## src/rtl/uart_param_transceiver_pkg.sv

```systemverilog
// Shared parity constants, Tx/Rx FSM encodings and the frame-length helper.
package uart_param_transceiver_pkg;

    localparam int unsigned PARITY_NONE = 0;
    localparam int unsigned PARITY_EVEN = 1;
    localparam int unsigned PARITY_ODD  = 2;

    typedef enum logic [2:0] {TxIdle, TxStart, TxData, TxParity, TxStop} tx_state_e;
    typedef enum logic [2:0] {RxIdle, RxStart, RxData, RxParity, RxStop} rx_state_e;

    function automatic int unsigned frame_bits(int unsigned dw, int unsigned par,
                                               int unsigned sb);
        return 1 + dw + ((par != PARITY_NONE) ? 1 : 0) + sb;
    endfunction

endpackage

```

## src/rtl/uart_param_transceiver_if.sv

```systemverilog
// Host-side handshake and serial-pin bundle for uart_param_transceiver.
interface uart_param_transceiver_if #(
    parameter int unsigned DATA_WIDTH = 8
);
    logic                  enable;
    logic [DATA_WIDTH-1:0] i_data;
    logic                  o_busy;
    logic                  serial_out;
    logic                  serial_in;
    logic [DATA_WIDTH-1:0] received_data;
    logic                  data_is_valid;
    logic                  parity_error;
    logic                  framing_error;

    modport master (
        output enable, i_data, serial_in,
        input  o_busy, serial_out, received_data, data_is_valid, parity_error, framing_error
    );

    modport slave (
        input  enable, i_data, serial_in,
        output o_busy, serial_out, received_data, data_is_valid, parity_error, framing_error
    );
endinterface

```

## src/rtl/uart_param_transceiver_bit_timer.sv

```systemverilog
// Per-direction bit-period down-counter; tick is high while the count sits at zero.
module uart_param_transceiver_bit_timer #(
    parameter int unsigned CLOCKS_PER_BIT = 8
) (
    input  logic clk,
    input  logic reset,
    input  logic load,
    input  logic half,
    output logic tick
);
    localparam int unsigned CntW = $clog2(CLOCKS_PER_BIT);
    localparam logic [CntW-1:0] FullLoad = CntW'(CLOCKS_PER_BIT - 1);
    localparam logic [CntW-1:0] HalfLoad = CntW'(CLOCKS_PER_BIT / 2 - 1);

    logic [CntW-1:0] cnt_q, cnt_d;

    always_comb begin
        cnt_d = cnt_q;
        if (load) begin
            cnt_d = half ? HalfLoad : FullLoad;
        end else if (cnt_q != '0) begin
            cnt_d = cnt_q - 1'b1;
        end
    end

    always_ff @(posedge clk) begin
        if (reset) begin
            cnt_q <= '0;
        end else begin
            cnt_q <= cnt_d;
        end
    end

    assign tick = (cnt_q == '0);
endmodule

```

## src/rtl/uart_param_transceiver.sv

```systemverilog
// Full-duplex parametrised UART with independent Tx and Rx FSMs on one clock.
// Define UART_LOOPBACK_EN to feed the registered serial_out into the Rx synchronizer.
module uart_param_transceiver
    import uart_param_transceiver_pkg::*;
#(
    parameter int unsigned DATA_WIDTH     = 8,
    parameter int unsigned PARITY_TYPE    = 1,
    parameter int unsigned STOP_BITS      = 1,
    parameter int unsigned CLOCKS_PER_BIT = 8
) (
    input logic clk,
    input logic reset,
    uart_param_transceiver_if.slave bus
);
    localparam int unsigned FrameBits = frame_bits(DATA_WIDTH, PARITY_TYPE, STOP_BITS);
    localparam int unsigned BitCntW   = $clog2(FrameBits);
    // Bit counters hold the frame index of the bit currently on the line.
    localparam logic [BitCntW-1:0] LastDataIdx = BitCntW'(DATA_WIDTH);
    localparam logic [BitCntW-1:0] LastIdx     = BitCntW'(FrameBits - 1);
    localparam logic HasParity = (PARITY_TYPE == PARITY_EVEN) || (PARITY_TYPE == PARITY_ODD);
    localparam logic ParOdd    = (PARITY_TYPE == PARITY_ODD);

    tx_state_e             tx_state_q, tx_state_d;
    logic [BitCntW-1:0]    tx_cnt_q, tx_cnt_d;
    logic [DATA_WIDTH-1:0] tx_shift_q, tx_shift_d;
    logic                  tx_par_q, tx_par_d;
    logic                  serial_out_q, serial_out_d;
    logic                  tx_load, tx_tick;

    rx_state_e             rx_state_q, rx_state_d;
    logic [BitCntW-1:0]    rx_cnt_q, rx_cnt_d;
    logic [DATA_WIDTH-1:0] rx_shift_q, rx_shift_d;
    logic [DATA_WIDTH-1:0] rx_data_q, rx_data_d;
    logic                  rx_par_q, rx_par_d;
    logic                  valid_q, valid_d, perr_q, perr_d, ferr_q, ferr_d;
    logic                  sync1_q, sync2_q, rx_prev_q;
    logic                  rx_line, rx_par_bad, rx_load, rx_half, rx_tick;

    uart_param_transceiver_bit_timer #(.CLOCKS_PER_BIT(CLOCKS_PER_BIT)) u_tx_timer (
        .clk(clk), .reset(reset), .load(tx_load), .half(1'b0), .tick(tx_tick)
    );

    uart_param_transceiver_bit_timer #(.CLOCKS_PER_BIT(CLOCKS_PER_BIT)) u_rx_timer (
        .clk(clk), .reset(reset), .load(rx_load), .half(rx_half), .tick(rx_tick)
    );

    always_comb begin
        tx_state_d   = tx_state_q;
        tx_cnt_d     = tx_cnt_q;
        tx_shift_d   = tx_shift_q;
        tx_par_d     = tx_par_q;
        serial_out_d = serial_out_q;
        tx_load      = 1'b0;
        case (tx_state_q)
            TxIdle: begin
                if (bus.enable) begin
                    tx_shift_d   = bus.i_data;
                    tx_par_d     = (^bus.i_data) ^ ParOdd;
                    serial_out_d = 1'b0;
                    tx_load      = 1'b1;
                    tx_state_d   = TxStart;
                end
            end
            TxStart, TxData: begin
                if (tx_tick) begin
                    tx_load  = 1'b1;
                    tx_cnt_d = tx_cnt_q + 1'b1;
                    if (tx_cnt_q == LastDataIdx) begin
                        serial_out_d = HasParity ? tx_par_q : 1'b1;
                        tx_state_d   = HasParity ? TxParity : TxStop;
                    end else begin
                        serial_out_d = tx_shift_q[0];
                        tx_shift_d   = tx_shift_q >> 1;
                        tx_state_d   = TxData;
                    end
                end
            end
            TxParity: begin
                if (tx_tick) begin
                    tx_load      = 1'b1;
                    tx_cnt_d     = tx_cnt_q + 1'b1;
                    serial_out_d = 1'b1;
                    tx_state_d   = TxStop;
                end
            end
            TxStop: begin
                if (tx_tick) begin
                    if (tx_cnt_q == LastIdx) begin
                        tx_cnt_d   = '0;
                        tx_state_d = TxIdle;
                    end else begin
                        tx_load  = 1'b1;
                        tx_cnt_d = tx_cnt_q + 1'b1;
                    end
                end
            end
            default: tx_state_d = TxIdle;
        endcase
    end

`ifdef UART_LOOPBACK_EN
    assign rx_line = serial_out_q;
`else
    assign rx_line = bus.serial_in;
`endif

    assign rx_par_bad = HasParity && (rx_par_q != ((^rx_shift_q) ^ ParOdd));

    always_comb begin
        rx_state_d = rx_state_q;
        rx_cnt_d   = rx_cnt_q;
        rx_shift_d = rx_shift_q;
        rx_data_d  = rx_data_q;
        rx_par_d   = rx_par_q;
        valid_d    = 1'b0;
        perr_d     = 1'b0;
        ferr_d     = 1'b0;
        rx_load    = 1'b0;
        rx_half    = 1'b0;
        case (rx_state_q)
            RxIdle: begin
                if (rx_prev_q && !sync2_q) begin
                    rx_load    = 1'b1;
                    rx_half    = 1'b1;
                    rx_state_d = RxStart;
                end
            end
            RxStart: begin
                if (rx_tick) begin
                    if (sync2_q) begin
                        rx_state_d = RxIdle;
                    end else begin
                        rx_load    = 1'b1;
                        rx_cnt_d   = rx_cnt_q + 1'b1;
                        rx_state_d = RxData;
                    end
                end
            end
            RxData: begin
                if (rx_tick) begin
                    rx_load    = 1'b1;
                    rx_cnt_d   = rx_cnt_q + 1'b1;
                    rx_shift_d = {sync2_q, rx_shift_q[DATA_WIDTH-1:1]};
                    if (rx_cnt_q == LastDataIdx) begin
                        rx_state_d = HasParity ? RxParity : RxStop;
                    end
                end
            end
            RxParity: begin
                if (rx_tick) begin
                    rx_load    = 1'b1;
                    rx_cnt_d   = rx_cnt_q + 1'b1;
                    rx_par_d   = sync2_q;
                    rx_state_d = RxStop;
                end
            end
            RxStop: begin
                // Only the first stop bit is checked; Rx re-arms right after it.
                if (rx_tick) begin
                    rx_cnt_d   = '0;
                    rx_state_d = RxIdle;
                    perr_d     = rx_par_bad;
                    ferr_d     = !sync2_q;
                    valid_d    = sync2_q && !rx_par_bad;
                    if (sync2_q && !rx_par_bad) begin
                        rx_data_d = rx_shift_q;
                    end
                end
            end
            default: rx_state_d = RxIdle;
        endcase
    end

    always_ff @(posedge clk) begin
        if (reset) begin
            tx_state_q   <= TxIdle;
            tx_cnt_q     <= '0;
            tx_shift_q   <= '0;
            tx_par_q     <= 1'b0;
            serial_out_q <= 1'b1;
            rx_state_q   <= RxIdle;
            rx_cnt_q     <= '0;
            rx_shift_q   <= '0;
            rx_data_q    <= '0;
            rx_par_q     <= 1'b0;
            valid_q      <= 1'b0;
            perr_q       <= 1'b0;
            ferr_q       <= 1'b0;
            sync1_q      <= 1'b1;
            sync2_q      <= 1'b1;
            rx_prev_q    <= 1'b1;
        end else begin
            tx_state_q   <= tx_state_d;
            tx_cnt_q     <= tx_cnt_d;
            tx_shift_q   <= tx_shift_d;
            tx_par_q     <= tx_par_d;
            serial_out_q <= serial_out_d;
            rx_state_q   <= rx_state_d;
            rx_cnt_q     <= rx_cnt_d;
            rx_shift_q   <= rx_shift_d;
            rx_data_q    <= rx_data_d;
            rx_par_q     <= rx_par_d;
            valid_q      <= valid_d;
            perr_q       <= perr_d;
            ferr_q       <= ferr_d;
            sync1_q      <= rx_line;
            sync2_q      <= sync1_q;
            rx_prev_q    <= sync2_q;
        end
    end

    assign bus.o_busy        = (tx_state_q != TxIdle);
    assign bus.serial_out    = serial_out_q;
    assign bus.received_data = rx_data_q;
    assign bus.data_is_valid = valid_q;
    assign bus.parity_error  = perr_q;
    assign bus.framing_error = ferr_q;
endmodule

```

## src/flat_wrapper.sv

```systemverilog
// flat-port wrapper written by rule: the top's interface ports become plain ports
module uart_param_transceiver_flat import uart_param_transceiver_pkg::*;
#(
    parameter int unsigned DATA_WIDTH     = 8,
    parameter int unsigned PARITY_TYPE    = 1,
    parameter int unsigned STOP_BITS      = 1,
    parameter int unsigned CLOCKS_PER_BIT = 8
)
  (clk, reset, bus_enable, bus_i_data, bus_serial_in, bus_o_busy, bus_serial_out, bus_received_data, bus_data_is_valid, bus_parity_error, bus_framing_error);
  uart_param_transceiver_if #(.DATA_WIDTH(DATA_WIDTH)) bus_i ();
  input logic clk;
  input logic reset;
  input wire logic [$bits(bus_i.enable)-1:0] bus_enable;
  input wire logic [$bits(bus_i.i_data)-1:0] bus_i_data;
  input wire logic [$bits(bus_i.serial_in)-1:0] bus_serial_in;
  output wire logic [$bits(bus_i.o_busy)-1:0] bus_o_busy;
  output wire logic [$bits(bus_i.serial_out)-1:0] bus_serial_out;
  output wire logic [$bits(bus_i.received_data)-1:0] bus_received_data;
  output wire logic [$bits(bus_i.data_is_valid)-1:0] bus_data_is_valid;
  output wire logic [$bits(bus_i.parity_error)-1:0] bus_parity_error;
  output wire logic [$bits(bus_i.framing_error)-1:0] bus_framing_error;
  assign bus_i.enable = bus_enable;
  assign bus_i.i_data = bus_i_data;
  assign bus_i.serial_in = bus_serial_in;
  assign bus_o_busy = bus_i.o_busy;
  assign bus_serial_out = bus_i.serial_out;
  assign bus_received_data = bus_i.received_data;
  assign bus_data_is_valid = bus_i.data_is_valid;
  assign bus_parity_error = bus_i.parity_error;
  assign bus_framing_error = bus_i.framing_error;
  uart_param_transceiver #(.DATA_WIDTH(DATA_WIDTH), .PARITY_TYPE(PARITY_TYPE), .STOP_BITS(STOP_BITS), .CLOCKS_PER_BIT(CLOCKS_PER_BIT)) u_core (.clk(clk), .reset(reset), .bus(bus_i));
endmodule
```

## config.mk

```make
export PLATFORM = asap7
export DESIGN_NAME = uart_param_transceiver_flat
export DESIGN_NICKNAME = d
export VERILOG_FILES = /design/src/rtl/uart_param_transceiver_pkg.sv /design/src/rtl/uart_param_transceiver_if.sv /design/src/rtl/uart_param_transceiver_bit_timer.sv /design/src/rtl/uart_param_transceiver.sv /design/src/flat_wrapper.sv
export SDC_FILE = /design/constraint.sdc
export NUM_CORES = 1
export LEC_CHECK = 0
export BUFFER_PORTS_ARGS = -buffer_cell BUFx2_ASAP7_75t_R
export CORE_MARGIN = 1
export CORE_UTILIZATION = 25
export CORNER = TC
export CTS_CLUSTER_DIAMETER = 8
export DETAILED_ROUTE_END_ITERATION = 10
export PLACE_DENSITY = 0.51
export SLEW_MARGIN = 40
export SYNTH_ARGS = -nofsm -noshare
export SYNTH_HDL_FRONTEND = slang
export SYNTH_HIERARCHICAL = 1
export SYNTH_MINIMUM_KEEP_SIZE = 0
export SYNTH_SLANG_ARGS = --single-unit
```

## constraint.sdc

```tcl
# times in ps, capacitances in fF
create_clock -name clk -period 920 [get_ports clk]
set_clock_uncertainty 20 [all_clocks]
set_input_delay 92 -clock clk [delete_from_list [all_inputs] [get_ports clk]]
set_output_delay 92 -clock clk [all_outputs]
set_load 2 [all_outputs]
```

## asap7_excerpts/config.mk

```make
# From asap7/config.mk (excerpt)
# A value set with ?= is a default, which the design's own settings replace.
export DONT_USE_CELLS          = *x1p*_ASAP7* *xp*_ASAP7*
export DONT_USE_CELLS          += SDF* ICG*
export PLACE_DENSITY ?= 0.60
export MIN_ROUTING_LAYER       ?= M2
export MIN_CLK_ROUTING_LAYER   ?= M4
export MAX_ROUTING_LAYER       ?= M7
```

## asap7_excerpts/tech.lef

```lef
# From asap7/lef/asap7_tech_1x_201209.lef (excerpt)
LAYER M1
  TYPE ROUTING ;
  DIRECTION VERTICAL ;
  PITCH 0.036 ;
  WIDTH 0.018 ;
END M1
LAYER M2
  TYPE ROUTING ;
  DIRECTION HORIZONTAL ;
  WIDTH 0.018 ;
  PITCH 0.045 0.036 ;
END M2
LAYER M3
  TYPE ROUTING ;
  DIRECTION VERTICAL ;
  PITCH 0.036 ;
  WIDTH 0.018 ;
END M3
LAYER M4
  TYPE ROUTING ;
  DIRECTION HORIZONTAL ;
  PITCH 0.048 ;
  WIDTH 0.024 ;
END M4
LAYER M5
  TYPE ROUTING ;
  DIRECTION VERTICAL ;
  PITCH 0.048 ;
  WIDTH 0.024 ;
END M5
LAYER M6
  TYPE ROUTING ;
  DIRECTION HORIZONTAL ;
  PITCH 0.064 ;
  WIDTH 0.032 ;
END M6
LAYER M7
  TYPE ROUTING ;
  DIRECTION VERTICAL ;
  PITCH 0.064 ;
  WIDTH 0.032 ;
  TYPE ROUTING ;
  DIRECTION VERTICAL ;
END M7
# From asap7/lef/asap7sc7p5t_28_R_1x_220121a.lef (excerpt)
SITE asap7sc7p5t
  CLASS CORE ;
  SIZE 0.054 BY 0.270 ;
END asap7sc7p5t
```

## asap7_excerpts/setRC.tcl

```tcl
# From asap7/setRC.tcl (excerpt)
# kohm/um and fF/um, for estimates until the routed wires are extracted.
set_layer_rc -layer M2 -resistance 4.62311E-02 -capacitance 1.84542E-01
set_layer_rc -layer M3 -resistance 3.63251E-02 -capacitance 1.53955E-01
set_layer_rc -layer M4 -resistance 2.03083E-02 -capacitance 1.89434E-01
set_layer_rc -layer M5 -resistance 1.93005E-02 -capacitance 1.71593E-01
set_layer_rc -layer M6 -resistance 1.18619E-02 -capacitance 1.76146E-01
set_layer_rc -layer M7 -resistance 1.25311E-02 -capacitance 1.47030E-01
set_wire_rc -signal -resistance 3.23151E-02 -capacitance 1.73323E-01
set_wire_rc -clock -resistance 5.13971E-02 -capacitance 1.44549E-01
```

## asap7_excerpts/cells.lib

```liberty
/* Excerpt of the cell library that the flow read, with its values unchanged. It holds, for a
   selection of cell families, the type with the most total area after synthesis of run 1. Some
   cells of the worst setup path after synthesis of run 1 are included. Delay tables are given for
   some arcs of that path, cut to the rows and columns near its slews and loads. Where several
   tables fit an arc's edges, the slowest sets its delay; tables that set no delay on this path are
   left out. All files have the units and conditions of the first. Everything else is left out. */
/* asap7/lib/NLDM/asap7sc7p5t_INVBUF_RVT_TT_nldm_220122.lib.gz */
library (asap7sc7p5t_INVBUF_RVT_TT_nldm_211120) {
  delay_model : table_lookup;
  capacitive_load_unit (1,ff);
  leakage_power_unit : "1pW";
  time_unit : "1ps";
  voltage_unit : "1V";
  input_threshold_pct_fall : 50;
  input_threshold_pct_rise : 50;
  nom_temperature : 25;
  nom_voltage : 0.7;
  output_threshold_pct_fall : 50;
  output_threshold_pct_rise : 50;
  slew_lower_threshold_pct_fall : 10;
  slew_lower_threshold_pct_rise : 10;
  slew_upper_threshold_pct_fall : 90;
  slew_upper_threshold_pct_rise : 90;
  operating_conditions (PVT_0P7V_25C) {
    process : 1;
    temperature : 25;
    voltage : 0.7;
  }
  lu_table_template (delay_template_7x7_x1) {
    variable_1 : input_net_transition;
    variable_2 : total_output_net_capacitance;
  }
  cell (BUFx2_ASAP7_75t_R) {
    area : 0.0729;
    pin (Y) {
      direction : output;
      function : "A";
      max_capacitance : 92.16;
      timing () {
        related_pin : "A";
        timing_sense : positive_unate;
        timing_type : combinational;
        cell_fall (delay_template_7x7_x1) {
          index_1 ("10, 20, 40");
          index_2 ("5.76, 11.52");
          values ( \
            "28.4881, 38.1668", \
            "32.0155, 41.7962", \
            "38.7057, 48.4234" \
          );
        }
      }
    }
    pin (A) {
      direction : input;
      capacitance : 0.534279;
    }
  }
}
/* asap7/lib/NLDM/asap7sc7p5t_OA_RVT_TT_nldm_211120.lib.gz */
library (asap7sc7p5t_OA_RVT_TT_nldm_211120) {
  lu_table_template (delay_template_7x7_x1) {
    variable_1 : input_net_transition;
    variable_2 : total_output_net_capacitance;
  }
  cell (OA211x2_ASAP7_75t_R) {
    area : 0.11664;
    leakage_power () {
      value : 158.446;
    }
    pin (Y) {
      direction : output;
      function : "(A1 * B * C) + (A2 * B * C)";
      max_capacitance : 92.16;
      timing () {
        related_pin : "B";
        timing_sense : positive_unate;
        timing_type : combinational;
        when : "(A1 * !A2 * C)";
        cell_rise (delay_template_7x7_x1) {
          index_1 ("10, 20");
          index_2 ("1.44, 2.88");
          values ( \
            "28.1596, 32.3016", \
            "30.5514, 34.6914" \
          );
        }
      }
    }
    pin (A1) {
      direction : input;
      capacitance : 0.488092;
    }
    pin (A2) {
      direction : input;
      capacitance : 0.516908;
    }
    pin (B) {
      direction : input;
      capacitance : 0.393812;
    }
    pin (C) {
      direction : input;
      capacitance : 0.404454;
    }
  }
}
/* asap7/lib/NLDM/asap7sc7p5t_SEQ_RVT_TT_nldm_220123.lib */
library (asap7sc7p5t_SEQ_RVT_TT_nldm_220123) {
  lu_table_template (delay_template_7x7) {
    variable_1 : input_net_transition;
    variable_2 : total_output_net_capacitance;
  }
  cell (DFFHQNx1_ASAP7_75t_R) {
    area : 0.2916;
    leakage_power () {
      value : 229.737;
    }
    pin (QN) {
      direction : output;
      function : "IQN";
      max_capacitance : 46.08;
      timing () {
        related_pin : "CLK";
        timing_sense : non_unate;
        timing_type : rising_edge;
        cell_rise (delay_template_7x7) {
          index_1 ("5, 10");
          index_2 ("1.44, 2.88, 5.76");
          values ( \
            "51.7585, 59.6949, 73.0025", \
            "53.4897, 61.4278, 74.7336" \
          );
        }
      }
    }
    pin (CLK) {
      direction : input;
      capacitance : 0.474736;
    }
    pin (D) {
      direction : input;
      capacitance : 0.558822;
    }
    ff (IQN,IQNN) {
      clocked_on : "CLK";
      next_state : "!D";
    }
  }
}
/* asap7/lib/NLDM/asap7sc7p5t_SIMPLE_RVT_TT_nldm_211120.lib.gz */
library (asap7sc7p5t_SIMPLE_RVT_TT_nldm_211120) {
  lu_table_template (delay_template_7x7_x1) {
    variable_1 : input_net_transition;
    variable_2 : total_output_net_capacitance;
  }
  cell (AND3x1_ASAP7_75t_R) {
    area : 0.08748;
    pin (Y) {
      direction : output;
      function : "(A * B * C)";
      max_capacitance : 46.08;
      timing () {
        related_pin : "A";
        timing_sense : positive_unate;
        timing_type : combinational;
        cell_rise (delay_template_7x7_x1) {
          index_1 ("40, 80");
          index_2 ("0.72, 1.44");
          values ( \
            "30.938, 34.7693", \
            "37.527, 41.366" \
          );
        }
      }
    }
    pin (A) {
      direction : input;
      capacitance : 0.589755;
    }
    pin (B) {
      direction : input;
      capacitance : 0.553015;
    }
    pin (C) {
      direction : input;
      capacitance : 0.55229;
    }
  }
  cell (NAND2x1_ASAP7_75t_R) {
    area : 0.08748;
    leakage_power () {
      value : 91.2355;
    }
    pin (Y) {
      direction : output;
      function : "(!A) + (!B)";
      max_capacitance : 46.08;
      timing () {
        related_pin : "B";
        timing_sense : negative_unate;
        timing_type : combinational;
        cell_fall (delay_template_7x7_x1) {
          index_1 ("10, 20, 40, 80");
          index_2 ("1.44, 2.88, 5.76");
          values ( \
            "10.2745, 14.4145, 22.6994", \
            "13.1088, 17.7457, 25.9856", \
            "16.8992, 23.1671, 32.7547", \
            "21.3879, 30.0204, 43.0511" \
          );
        }
      }
    }
    pin (A) {
      direction : input;
      capacitance : 0.990183;
    }
    pin (B) {
      direction : input;
      capacitance : 0.990331;
    }
  }
  cell (OR3x1_ASAP7_75t_R) {
    area : 0.08748;
    pin (Y) {
      direction : output;
      function : "(A) + (B) + (C)";
      max_capacitance : 46.08;
      timing () {
        related_pin : "C";
        timing_sense : positive_unate;
        timing_type : combinational;
        cell_fall (delay_template_7x7_x1) {
          index_1 ("10, 20");
          index_2 ("0.72, 1.44, 2.88");
          values ( \
            "29.074, 32.6708, 38.621", \
            "31.1625, 34.7543, 40.6799" \
          );
        }
      }
    }
    pin (A) {
      direction : input;
      capacitance : 0.591509;
    }
    pin (B) {
      direction : input;
      capacitance : 0.553062;
    }
    pin (C) {
      direction : input;
      capacitance : 0.553348;
    }
  }
  cell (XNOR2x2_ASAP7_75t_R) {
    area : 0.16038;
    leakage_power () {
      value : 236.537;
    }
    pin (Y) {
      direction : output;
      function : "(A * B) + (!A * !B)";
      max_capacitance : 92.16;
    }
    pin (A) {
      direction : input;
      capacitance : 0.972655;
    }
    pin (B) {
      direction : input;
      capacitance : 0.940348;
    }
  }
}
```

== The excerpt's cells in the synthesized netlist of run 1 ==
{| class="wikitable"
|+ Cells by type
! cell !! number !! area of all instances (µm²)
|-
| DFFHQNx1 || 53 || 15.455
|-
| OA211x2 || 31 || 3.616
|-
| NAND2x1 || 29 || 2.537
|-
| XNOR2x2 || 13 || 2.085
|-
| OR3x1 || 15 || 1.312
|-
| BUFx2 || 12 || 0.875
|-
| AND3x1 || 9 || 0.787
|-
| types not in the excerpt (24) || 149 || 13.443
|-
| total || 311 || 40.110
|}

== Worst setup path after synthesis of run 1, arc by arc ==
OpenSTA, ideal clock, no wires.

* Path kind: register to register
* Launch clock arrival: 0.0 ps

{| class="wikitable"
|+ Arc by arc
! cell !! pins !! edge in and out !! input transition (ps) !! load capacitance (fF) !! cell delay (ps) !! output arrival (ps)
|-
| DFFHQNx1 || CLK -> QN || rise -> rise || 0.0 || 3.72 || 61.9 || 61.9
|-
| AND3x1 || A -> Y || rise -> rise || 44.1 || 0.53 || 30.6 || 92.5
|-
| BUFx2 || A -> Y || rise -> rise || 12.1 || 4.88 || 27.2 || 119.7
|-
| NAND2x1 || B -> Y || rise -> fall || 25.2 || 1.63 || 14.7 || 134.4
|-
| OR3x1 || C -> Y || fall -> fall || 17.4 || 0.53 || 29.7 || 164.1
|-
| BUFx2 || A -> Y || fall -> fall || 10.7 || 6.48 || 29.9 || 194.0
|-
| BUFx2 || A -> Y || fall -> fall || 26.0 || 6.12 || 34.6 || 228.7
|-
| NAND2x1 || B -> Y || fall -> rise || 25.0 || 0.39 || 12.7 || 241.4
|-
| OA211x2 || B -> Y || rise -> rise || 17.6 || 0.56 || 27.4 || 268.8
|}

* Arrival time: 268.8 ps
* Data required time: 879.9 ps
* Path slack: 611.0 ps

==> results.tsv, run 1 <==
metric	value	unit
status	complete, no violations	
dp.final_hpwl	467.6	um
htree_levels	2	
cp_max_fo	9	
drv_slew	0	
clk_pin_slew_worst_paths	29	ps
min_period	338.9	ps
clock-sinks	53	
synth_cell_types	31	
drt-total-wl	638	um
period_share	0.3683	
placed_area	43.35	um2
clock_path_buffers	2	
post_cts_resized	0	
crit_arrival	227	ps
critPathRequiredTime	808	ps
vias	2513	
pre_cts_ws	590.5	ps
fin_util	0.2812	
die_w	14.67	um
cts_setup_buffers	0	
rsz0062_at_grt	false	
max_freq	2951	MHz
grt.overflow.total	0	
ys_warn_count	35	
async_reset_ff_frac	0	
portBuffers	24	
ant_nets	0	
final_net_count	339	
finalInstanceArea	44.13	um2
grt_pass1_wl	1056	um
finalSetupViolations	0	
multiInputGateArea	21.23	um2
p_total	0.0001995	W
maxCapViolCount	0	
hold_violations	0	
die_area	215.1	um2
wl_per_cell	1.523	um
power_density	4521	nW/um2
layout-drive-gt1-share	0.3242	
grt_max_degree	33	
fillers	697	
io-pin-count	25	
synthCells	311	
cts_tree	built	
core_area	156.9	um2
seqCellArea	15.45	um2
synth_fp_nets	323	
gp_congestion	0.4958	
endpoint_kind	output pin	
grt_util_all_layers	0.03785	
insertion_delay	59	ps
vdd_drop_max	0.8508	mV
crit_type	reg2out	
drc	0	
syn_avg_cell_area	0.1290	um2
cts_made_buffers	5	
routed_via_density	5.998	
clock-root-buffer	BUFx4	
relSlewSlack	0.5830	
tns	0	ps
die_y	14.67	um
hold_class	reg2reg	
worst_pin_slew	133.4	ps
synthFlopType	DFFHQNx1	
start_util	0.2556	
syn_to_final_growth	10.03	%
hold_buffers	0	
drtIter0Drc	93	
netlist_area	40.11	um2
first_pass_iters	4	
worstSetupStartpointType	register	
synth_seq_cells	53	
power_leakage	38.27	nW
seq_area_frac_synth	0.3853	
fin_ws	581.1	ps
grt_pass1_vias	2351	
antennaDiodeCount	0	
rows	46	
-- flip-flops by register name, summed over array words and instances (netlist names), 3 cells and up --
name                      count
u_core/rx_state_q             3
u_core/tx_shift_q             8
u_core/u_rx_timer/cnt_q       3
u_core/tx_state_q             3
u_core/rx_shift_q             8
u_core/u_tx_timer/cnt_q       3
u_core/bus.received_data      8
u_core/tx_cnt_q               4
u_core/rx_cnt_q               4
-- metal layers --
layer  up-vias  wire [um]  track usage  part of all wire
M7           -          0            0                 0
M6           0          0            0                 0
M5           0         18      0.01280             0.028
M4          19         34      0.01359             0.053
M3          86        302      0.07136              0.47
M2        1338        283      0.08731              0.44
M1        1070          -            -                 -
-- worst paths after layout --
check / startpoint / slack [ps] / cells after the start / to
setup reg to reg: u_core/u_rx_timer/cnt_q[0]$_SDFFE_PP0P_ / 591 / 5 / u_core/bus.received_data[2]$_SDFFE_PP0P_
hold reg to reg: u_core/sync1_q$_SDFF_PP1_ / 25 / 1 / u_core/sync2_q$_SDFF_PP1_
hold / removal: u_core/sync1_q$_SDFF_PP1_ / 25 / 1 / u_core/sync2_q$_SDFF_PP1_
setup / recovery: u_core/tx_state_q[1]$_SDFFE_PP0P_ / 581 / 3 / bus_o_busy
-- critical path: stages, from the launching register on --
cell and delay [ps]:
DFFHQNx1 87, AND2x4 41, NAND2x1 12, BUFx2 26
-- through the flow --
stage	hold WS, ps	std cells
6_report	25.24	419
4_1_cts	25.32	419
3_3_place_gp	26.01	412
2_1_floorplan	25.68	311
5_1_grt	27.88	419
3_5_place_dp	25.98	412
-- cell type report --
cell class / count / share of cell area
well taps: 92 / 0.06079
multi-input cells: 193 / 0.4810
clock inverters: 1 / 0.001652
inverters: 49 / 0.04955
repair buffers: 24 / 0.03964
tie cells: 1 / 0.0009911
clock buffers: 6 / 0.01619
flip-flops and latches: 53 / 0.3502
-- synthesized netlist by cell type, types with 7 or more instances --
cell type,count,area share
XNOR2x2,13,0.052
OA21x2,10,0.025
AOI211x1,9,0.039
DFFHQNx1,53,0.39
OR4x1,7,0.018
AO21x1,13,0.028
BUFx2,12,0.022
INVx1,47,0.051
NOR2x1,11,0.024
NAND2x1,29,0.063
AND2x2,10,0.022
OR3x1,15,0.033
OA211x2,31,0.090
OAI21x1,8,0.023
AND3x1,9,0.020
-- cells by family (layout without fill, tap and decap cells) --
kind of cell / count (synthesis) / count (layout) / synth area share
other: 1 / 1 / 0.001091
AOI/OAI and AO/OA: 80 / 80 / 0.2359
DFF: 53 / 53 / 0.3853
buffers and inverters: 64 / 80 / 0.08433
xor gates and xnor gates: 18 / 18 / 0.07379
adders and majority gates: 1 / 1 / 0.003635
and+or+nand+nor: 94 / 94 / 0.2159
-- power by group --
group	switching, W	internal [W]	total, W
Sequential	0.0000106	0.0000851	0.0000957
Combinational	0.0000348	0.0000324	0.0000672
Clock	0.0000216	0.0000150	0.0000366
-- cells in the final DEF (no fill, tap or decap), drive strengths merged, types with 3 or more instances in the layout --
cell type  count
XNOR2         18
AOI21          6
NAND2         29
AND4           4
AND5           3
OR3           15
DFFHQN        53
AOI211         9
NOR2          11
OR4            7
OA21          10
AND2          13
OAI21          8
AND3          10
INV           50
AO21          13
BUF           30
OA211         31
(Power assumes the default switching activity.)
==> inputs of run 2 (changes only) <==
PLACE_DENSITY = 0.52   (was 0.51)
clock period = 290 ps   (was 920 ps; I/O delays follow)
==> run 2 against run 1 <==
Effect of this change:
- flip-flop and latch count is the same
- global-route usage up 0.33 points
- register-to-register slack worse by 590 ps
- routed wire length is 10% higher
- setup slack worse by 580 ps
- die area did not move
- cell count rose by 13%
- combinational power rose to 4.0 times the previous value
- sequential share of layout area decreased by 3.7 points
- count of clock-buffer cells in the layout unchanged
- clock power increased to 3.3 times the previous value
- critical endpoint is now u_core/bus.received_data[6]$_SDFFE_PP0P_
- largest cell class unchanged
- largest power group unchanged
==> results.tsv, run 2 (synthesis results as in run 1) <==
metric	value	unit
first_pass_iters	4	
drc	0	
clock-root-buffer	BUFx4	
seq_power_share	0.425	
dp.final_hpwl	515.5	um
switching_share	0.3322	
syn_to_final_growth	22.86	%
multiInputGateArea	21.67	um2
layout-drive-gt1-share	0.4204	
pwr-share-comb	0.398	
max_freq	3500	MHz
die_w	14.67	um
tns	0	ps
start_util	0.2556	
power_leakage	47.57	nW
grtUsagem3	0.08081	
status	complete, no violations	
ant_nets	0	
min_period	285.7	ps
clk_pin_slew_worst_paths	31	ps
crit_type	reg2reg	
clock-sinks	53	
grtUsagem4	0.01470	
reg2regPathDepth	6	
hold_violations	0	
die_area	215.1	um2
cts_made_buffers	5	
maxCapViolCount	0	
wl_per_cell	1.482	um
hold_class	in2reg	
drtIter0Drc	99	
layout_commonest_cell	DFFHQNx1	
vias	2847	
clock_path_buffers	2	
m2_usage	0.09414	
p_int	0.0004553	W
relSlewSlack	0.7554	
rsz0062_at_grt	true	
placed_area	46.86	um2
vdd_drop_max	3.201	mV
worstSetupStartpointType	register	
period_share	0.9853	
io-pin-count	25	
endpoint_kind	register	
die_y	14.67	um
most-common-layout-cells	DFFHQNx1, INVx1, BUFx2	
grt_pass1_wl	1170	um
htree_levels	2	
fillers	707	
core_area	156.9	um2
drt-total-wl	704	um
insertion_delay	60	ps
drv_slew	0	
antennaDiodeCount	0	
p_total	0.0006818	W
finalSetupViolations	0	
top_usage_layer	M2	
cts_tree	built	
pwr-share-clk	0.176	
fin_util	0.3140	
holdWs	3.012	ps
worst_pin_slew	78.26	ps
grt.overflow.total	0	
cp_max_fo	6	
grt_max_degree	26	
grt_pass1_vias	2698	
whs_path_depth	4	
critPathRequiredTime	326	ps
portBuffers	24	
rows	46	
finalInstanceArea	49.28	um2
grt_util_all_layers	0.04111	
power_density	13840	nW/um2
gp_congestion	0.5279	
routed_via_density	5.994	
netSwitchingPower	0.0002265	W
seqCellArea	15.45	um2
crit_arrival	322	ps
final_net_count	394	
## run 2: cell types whose count changed in the layout (fill, tap and decap cells not counted), sizes merged
cell / before / now
INV: 50 / 51
OA21: 10 / 11
BUF: 30 / 82
NOR2: 11 / 12
XNOR2: 18 / 19
## run 2: power groups by stage
stage	logic (W)	registers, W	clock network, W
after global placement	0.000260	0.000300	0
after global routing	0.000288	0.000292	0.000130
after detailed placement	0.000260	0.000301	0
after CTS	0.000265	0.000291	0.000124
after floorplan	0.000203	0.000305	0
final	0.000272	0.000290	0.000120
## run 2: cell type report
type | instances | area share
Multi-Input combinational cell | 196 | 0.4396
Sequential cell | 53 | 0.3136
Timing Repair Buffer | 76 | 0.1299
Tap cell | 92 | 0.05444
Inverter | 49 | 0.04408
Clock buffer | 6 | 0.01450
Clock inverter | 2 | 0.002959
Tie cell | 1 | 0.0008876
## run 2: what timing repair did
| action | in CTS | in global routing |
|---|---|---|
| pin swaps | 0 | 2 |
| setup buffers | 1 | 1 |
| endpoints found under the hold margin | 17 | 0 |
| hold buffers | 13 | 0 |
| gates cloned | 0 | 3 |
| endpoints found under the setup margin | 2 | 17 |
| resized for setup | 0 | 1 |
## run 2: critical path: stages (launching register included)
cell and delay (ps):
DFFHQNx1 64, XNOR2x1 29, XNOR2x1 28, XNOR2x1 29
XNOR2x2 48, OR3x1 31, OA211x2 35
## run 2: per-stage QoR
| step | cells | setup WS (ps) |
|---|---|---|
| final | 475 | 4.255 |
| after global routing | 475 | -1.635 |
| after CTS | 471 | 1.956 |
| after detailed placement | 449 | 0.6698 |
| after global placement | 449 | 5.446 |
| after floorplan | 311 | 0.05393 |
## run 2: final timing paths
path                                start                                  endpoint  slack (ps)
min                         bus_serial_in                 u_core/sync1_q$_SDFF_PP1_           3
min reg2reg     u_core/sync1_q$_SDFF_PP1_                 u_core/sync2_q$_SDFF_PP1_          26
max          u_core/rx_par_q$_SDFFE_PP0P_  u_core/bus.received_data[6]$_SDFFE_PP0P_           4
max reg2reg  u_core/rx_par_q$_SDFFE_PP0P_  u_core/bus.received_data[6]$_SDFFE_PP0P_           4
## run 2: routing by layer
metal	wire (um)	up-vias
M4	43	11
M1	-	1184
M2	309	1555
M7	0	-
M5	12	0
M6	0	0
M3	339	97
==> inputs of run 3 (changes only) <==
BUFFER_PORTS_ARGS = -buffer_cell BUFx4_ASAP7_75t_R   (was -buffer_cell BUFx2_ASAP7_75t_R)
CTS_CLUSTER_DIAMETER = 20   (was 8)
REMOVE_ABC_BUFFERS = 1   (was not set)
==> run 3 against run 2 <==
Effect of this change:
- the flow now finishes with violations (negative setup slack)
- largest cell class unchanged
- total power increased by 0.12%
- via count decreased by 4.4%
- cell count decreased by 0.42%
- count of clock-buffer cells in the layout decreased by 1
- worst hold slack got worse by 1.6 ps
- maximum frequency decreased by 2.4%
- highest routed layer unchanged
- first-iteration DRC count decreased by 41%
- critical path type unchanged
- clock power decreased by 6%
==> results.tsv, run 3 (synthesis results as in run 1) <==
metric	value	unit
vias	2722	
gp_congestion	0.4944	
grt_util_all_layers	0.04063	
fin_ws	-2.628	ps
finalSetupViolations	8	
drt-total-wl	679	um
holdWs	1.448	ps
cp_cell_sequence	XNOR2x1 -> XNOR2x1 -> XNOR2x1 -> XNOR2x2 -> BUFx6f -> OR3x1 -> OA211x2	
relSlewSlack	0.7655	
clock-sinks	53	
cts_made_buffers	5	
critPathRequiredTime	328	ps
core_area	156.9	um2
status	finished with violations	
die_area	215.1	um2
first_pass_iters	3	
worst_pin_slew	75.04	ps
most-common-layout-cells	DFFHQNx1, INVx1, BUFx3	
clock_path_buffers	2	
wl_per_cell	1.436	um
regToRegSetupSlack	-3	ps
io-pin-count	25	
drv_slew	0	
min_period	292.6	ps
final_net_count	392	
hold_class	in2reg	
power_density	13770	nW/um2
dp.final_hpwl	494.4	um
clock-root-buffer	BUFx4	
worstSetupStartpointType	register	
crit_slowest_cell	DFFHQNx1	
rsz0062_at_grt	true	
layout-drive-gt1-share	0.4226	
crit_arrival	331	ps
cts_tree	built	
die_y	14.67	um
vdd_drop_max	3.225	mV
rows	46	
drtIter0Drc	58	
crit_family	XOR/XNOR gates	
portBuffers	24	
drc	0	
endpoint_kind	register	
start_util	0.2556	
max_freq	3417	MHz
grt_pass1_vias	2634	
maxCapViolCount	0	
crit_buf_inv	1	
grt.overflow.total	0	
syn_to_final_growth	23.59	%
cp_max_fo	6	
ant_nets	0	
p_total	0.0006827	W
violations	negative setup slack	
clk_pin_slew_worst_paths	32	ps
period_share	1.009	
layout_commonest_cell	DFFHQNx1	
insertion_delay	60	ps
fillers	740	
crit_top_cell	XNOR2x1	
hold_violations	0	
routed_via_density	5.755	
antennaDiodeCount	0	
power_leakage	48.72	nW
htree_levels	2	
crit_type	reg2reg	
die_w	14.67	um
critPathMaxStageDelay	65	ps
grt_pass1_wl	1152	um
grt_max_degree	26	
run 3: where the power goes:
group / total (W) / leakage (nW) / switching [W] / internal (W)
Sequential: 0.000292 / 11.8 / 0.0000218 / 0.000270
Clock: 0.000113 / 0.904 / 0.0000755 / 0.0000370
Combinational: 0.000278 / 36.0 / 0.000133 / 0.000145
run 3: stage by stage:
stage	std cells	TNS, ps	util	cell area, um2	setup slack, ps
after floorplan	296	-121.0	-	38.90	-9.106
after global placement	450	0	0.3032	47.59	2.405
after detailed placement	450	0	0.3032	47.59	0.6602
after CTS	469	-15.24	0.3134	49.18	-2.238
after global routing	473	-48.33	0.3159	49.57	-8.391
final	473	-9.421	0.3159	49.57	-2.628
run 3: what timing repair did:
action	4_1_cts	5_1_grt
hold endpoints to repair	9	0
hold buffers	10	0
cloned	0	1
setup endpoints to repair	9	19
pin swaps	2	15
resized for setup	0	2
setup buffers	1	3
run 3: worst paths after layout:
check        depth (start not counted)                                  endpoint                    startpoint
max                                  7  u_core/bus.received_data[3]$_SDFFE_PP0P_  u_core/rx_par_q$_SDFFE_PP0P_
min                                  3         u_core/tx_shift_q[4]$_SDFFE_PP0P_                         reset
max reg2reg                          7  u_core/bus.received_data[3]$_SDFFE_PP0P_  u_core/rx_par_q$_SDFFE_PP0P_
min reg2reg                          1                 u_core/sync2_q$_SDFF_PP1_     u_core/sync1_q$_SDFF_PP1_
run 3: metal layers:
layer	part of all wire	GRT usage	wire length [um]
M2	0.46	0.09535	310
M6	0	0	0
M5	0.0088	0.007564	6
M4	0.056	0.01545	38
M7	0	0	0
M3	0.48	0.07924	323
run 3: worst register-to-register path, stage delays in order, from the launching register on:
cell,delay (ps)
DFFHQNx1,65
XNOR2x1,28
XNOR2x1,27
XNOR2x1,24
XNOR2x2,41
BUFx6f,21
OR3x1,28
OA211x2,37
run 3: layout make-up:
cell class	instances	area [um2]	share of cell area
clock inverters	3	0.2624	0.005294
inverters	49	2.172	0.04382
clock buffers	5	0.5103	0.01029
tie cells	1	0.04374	0.0008824
well taps	92	2.683	0.05412
repair buffers	76	7.086	0.1429
flip-flops and latches	53	15.47	0.3121
multi-input cells	194	21.35	0.4306
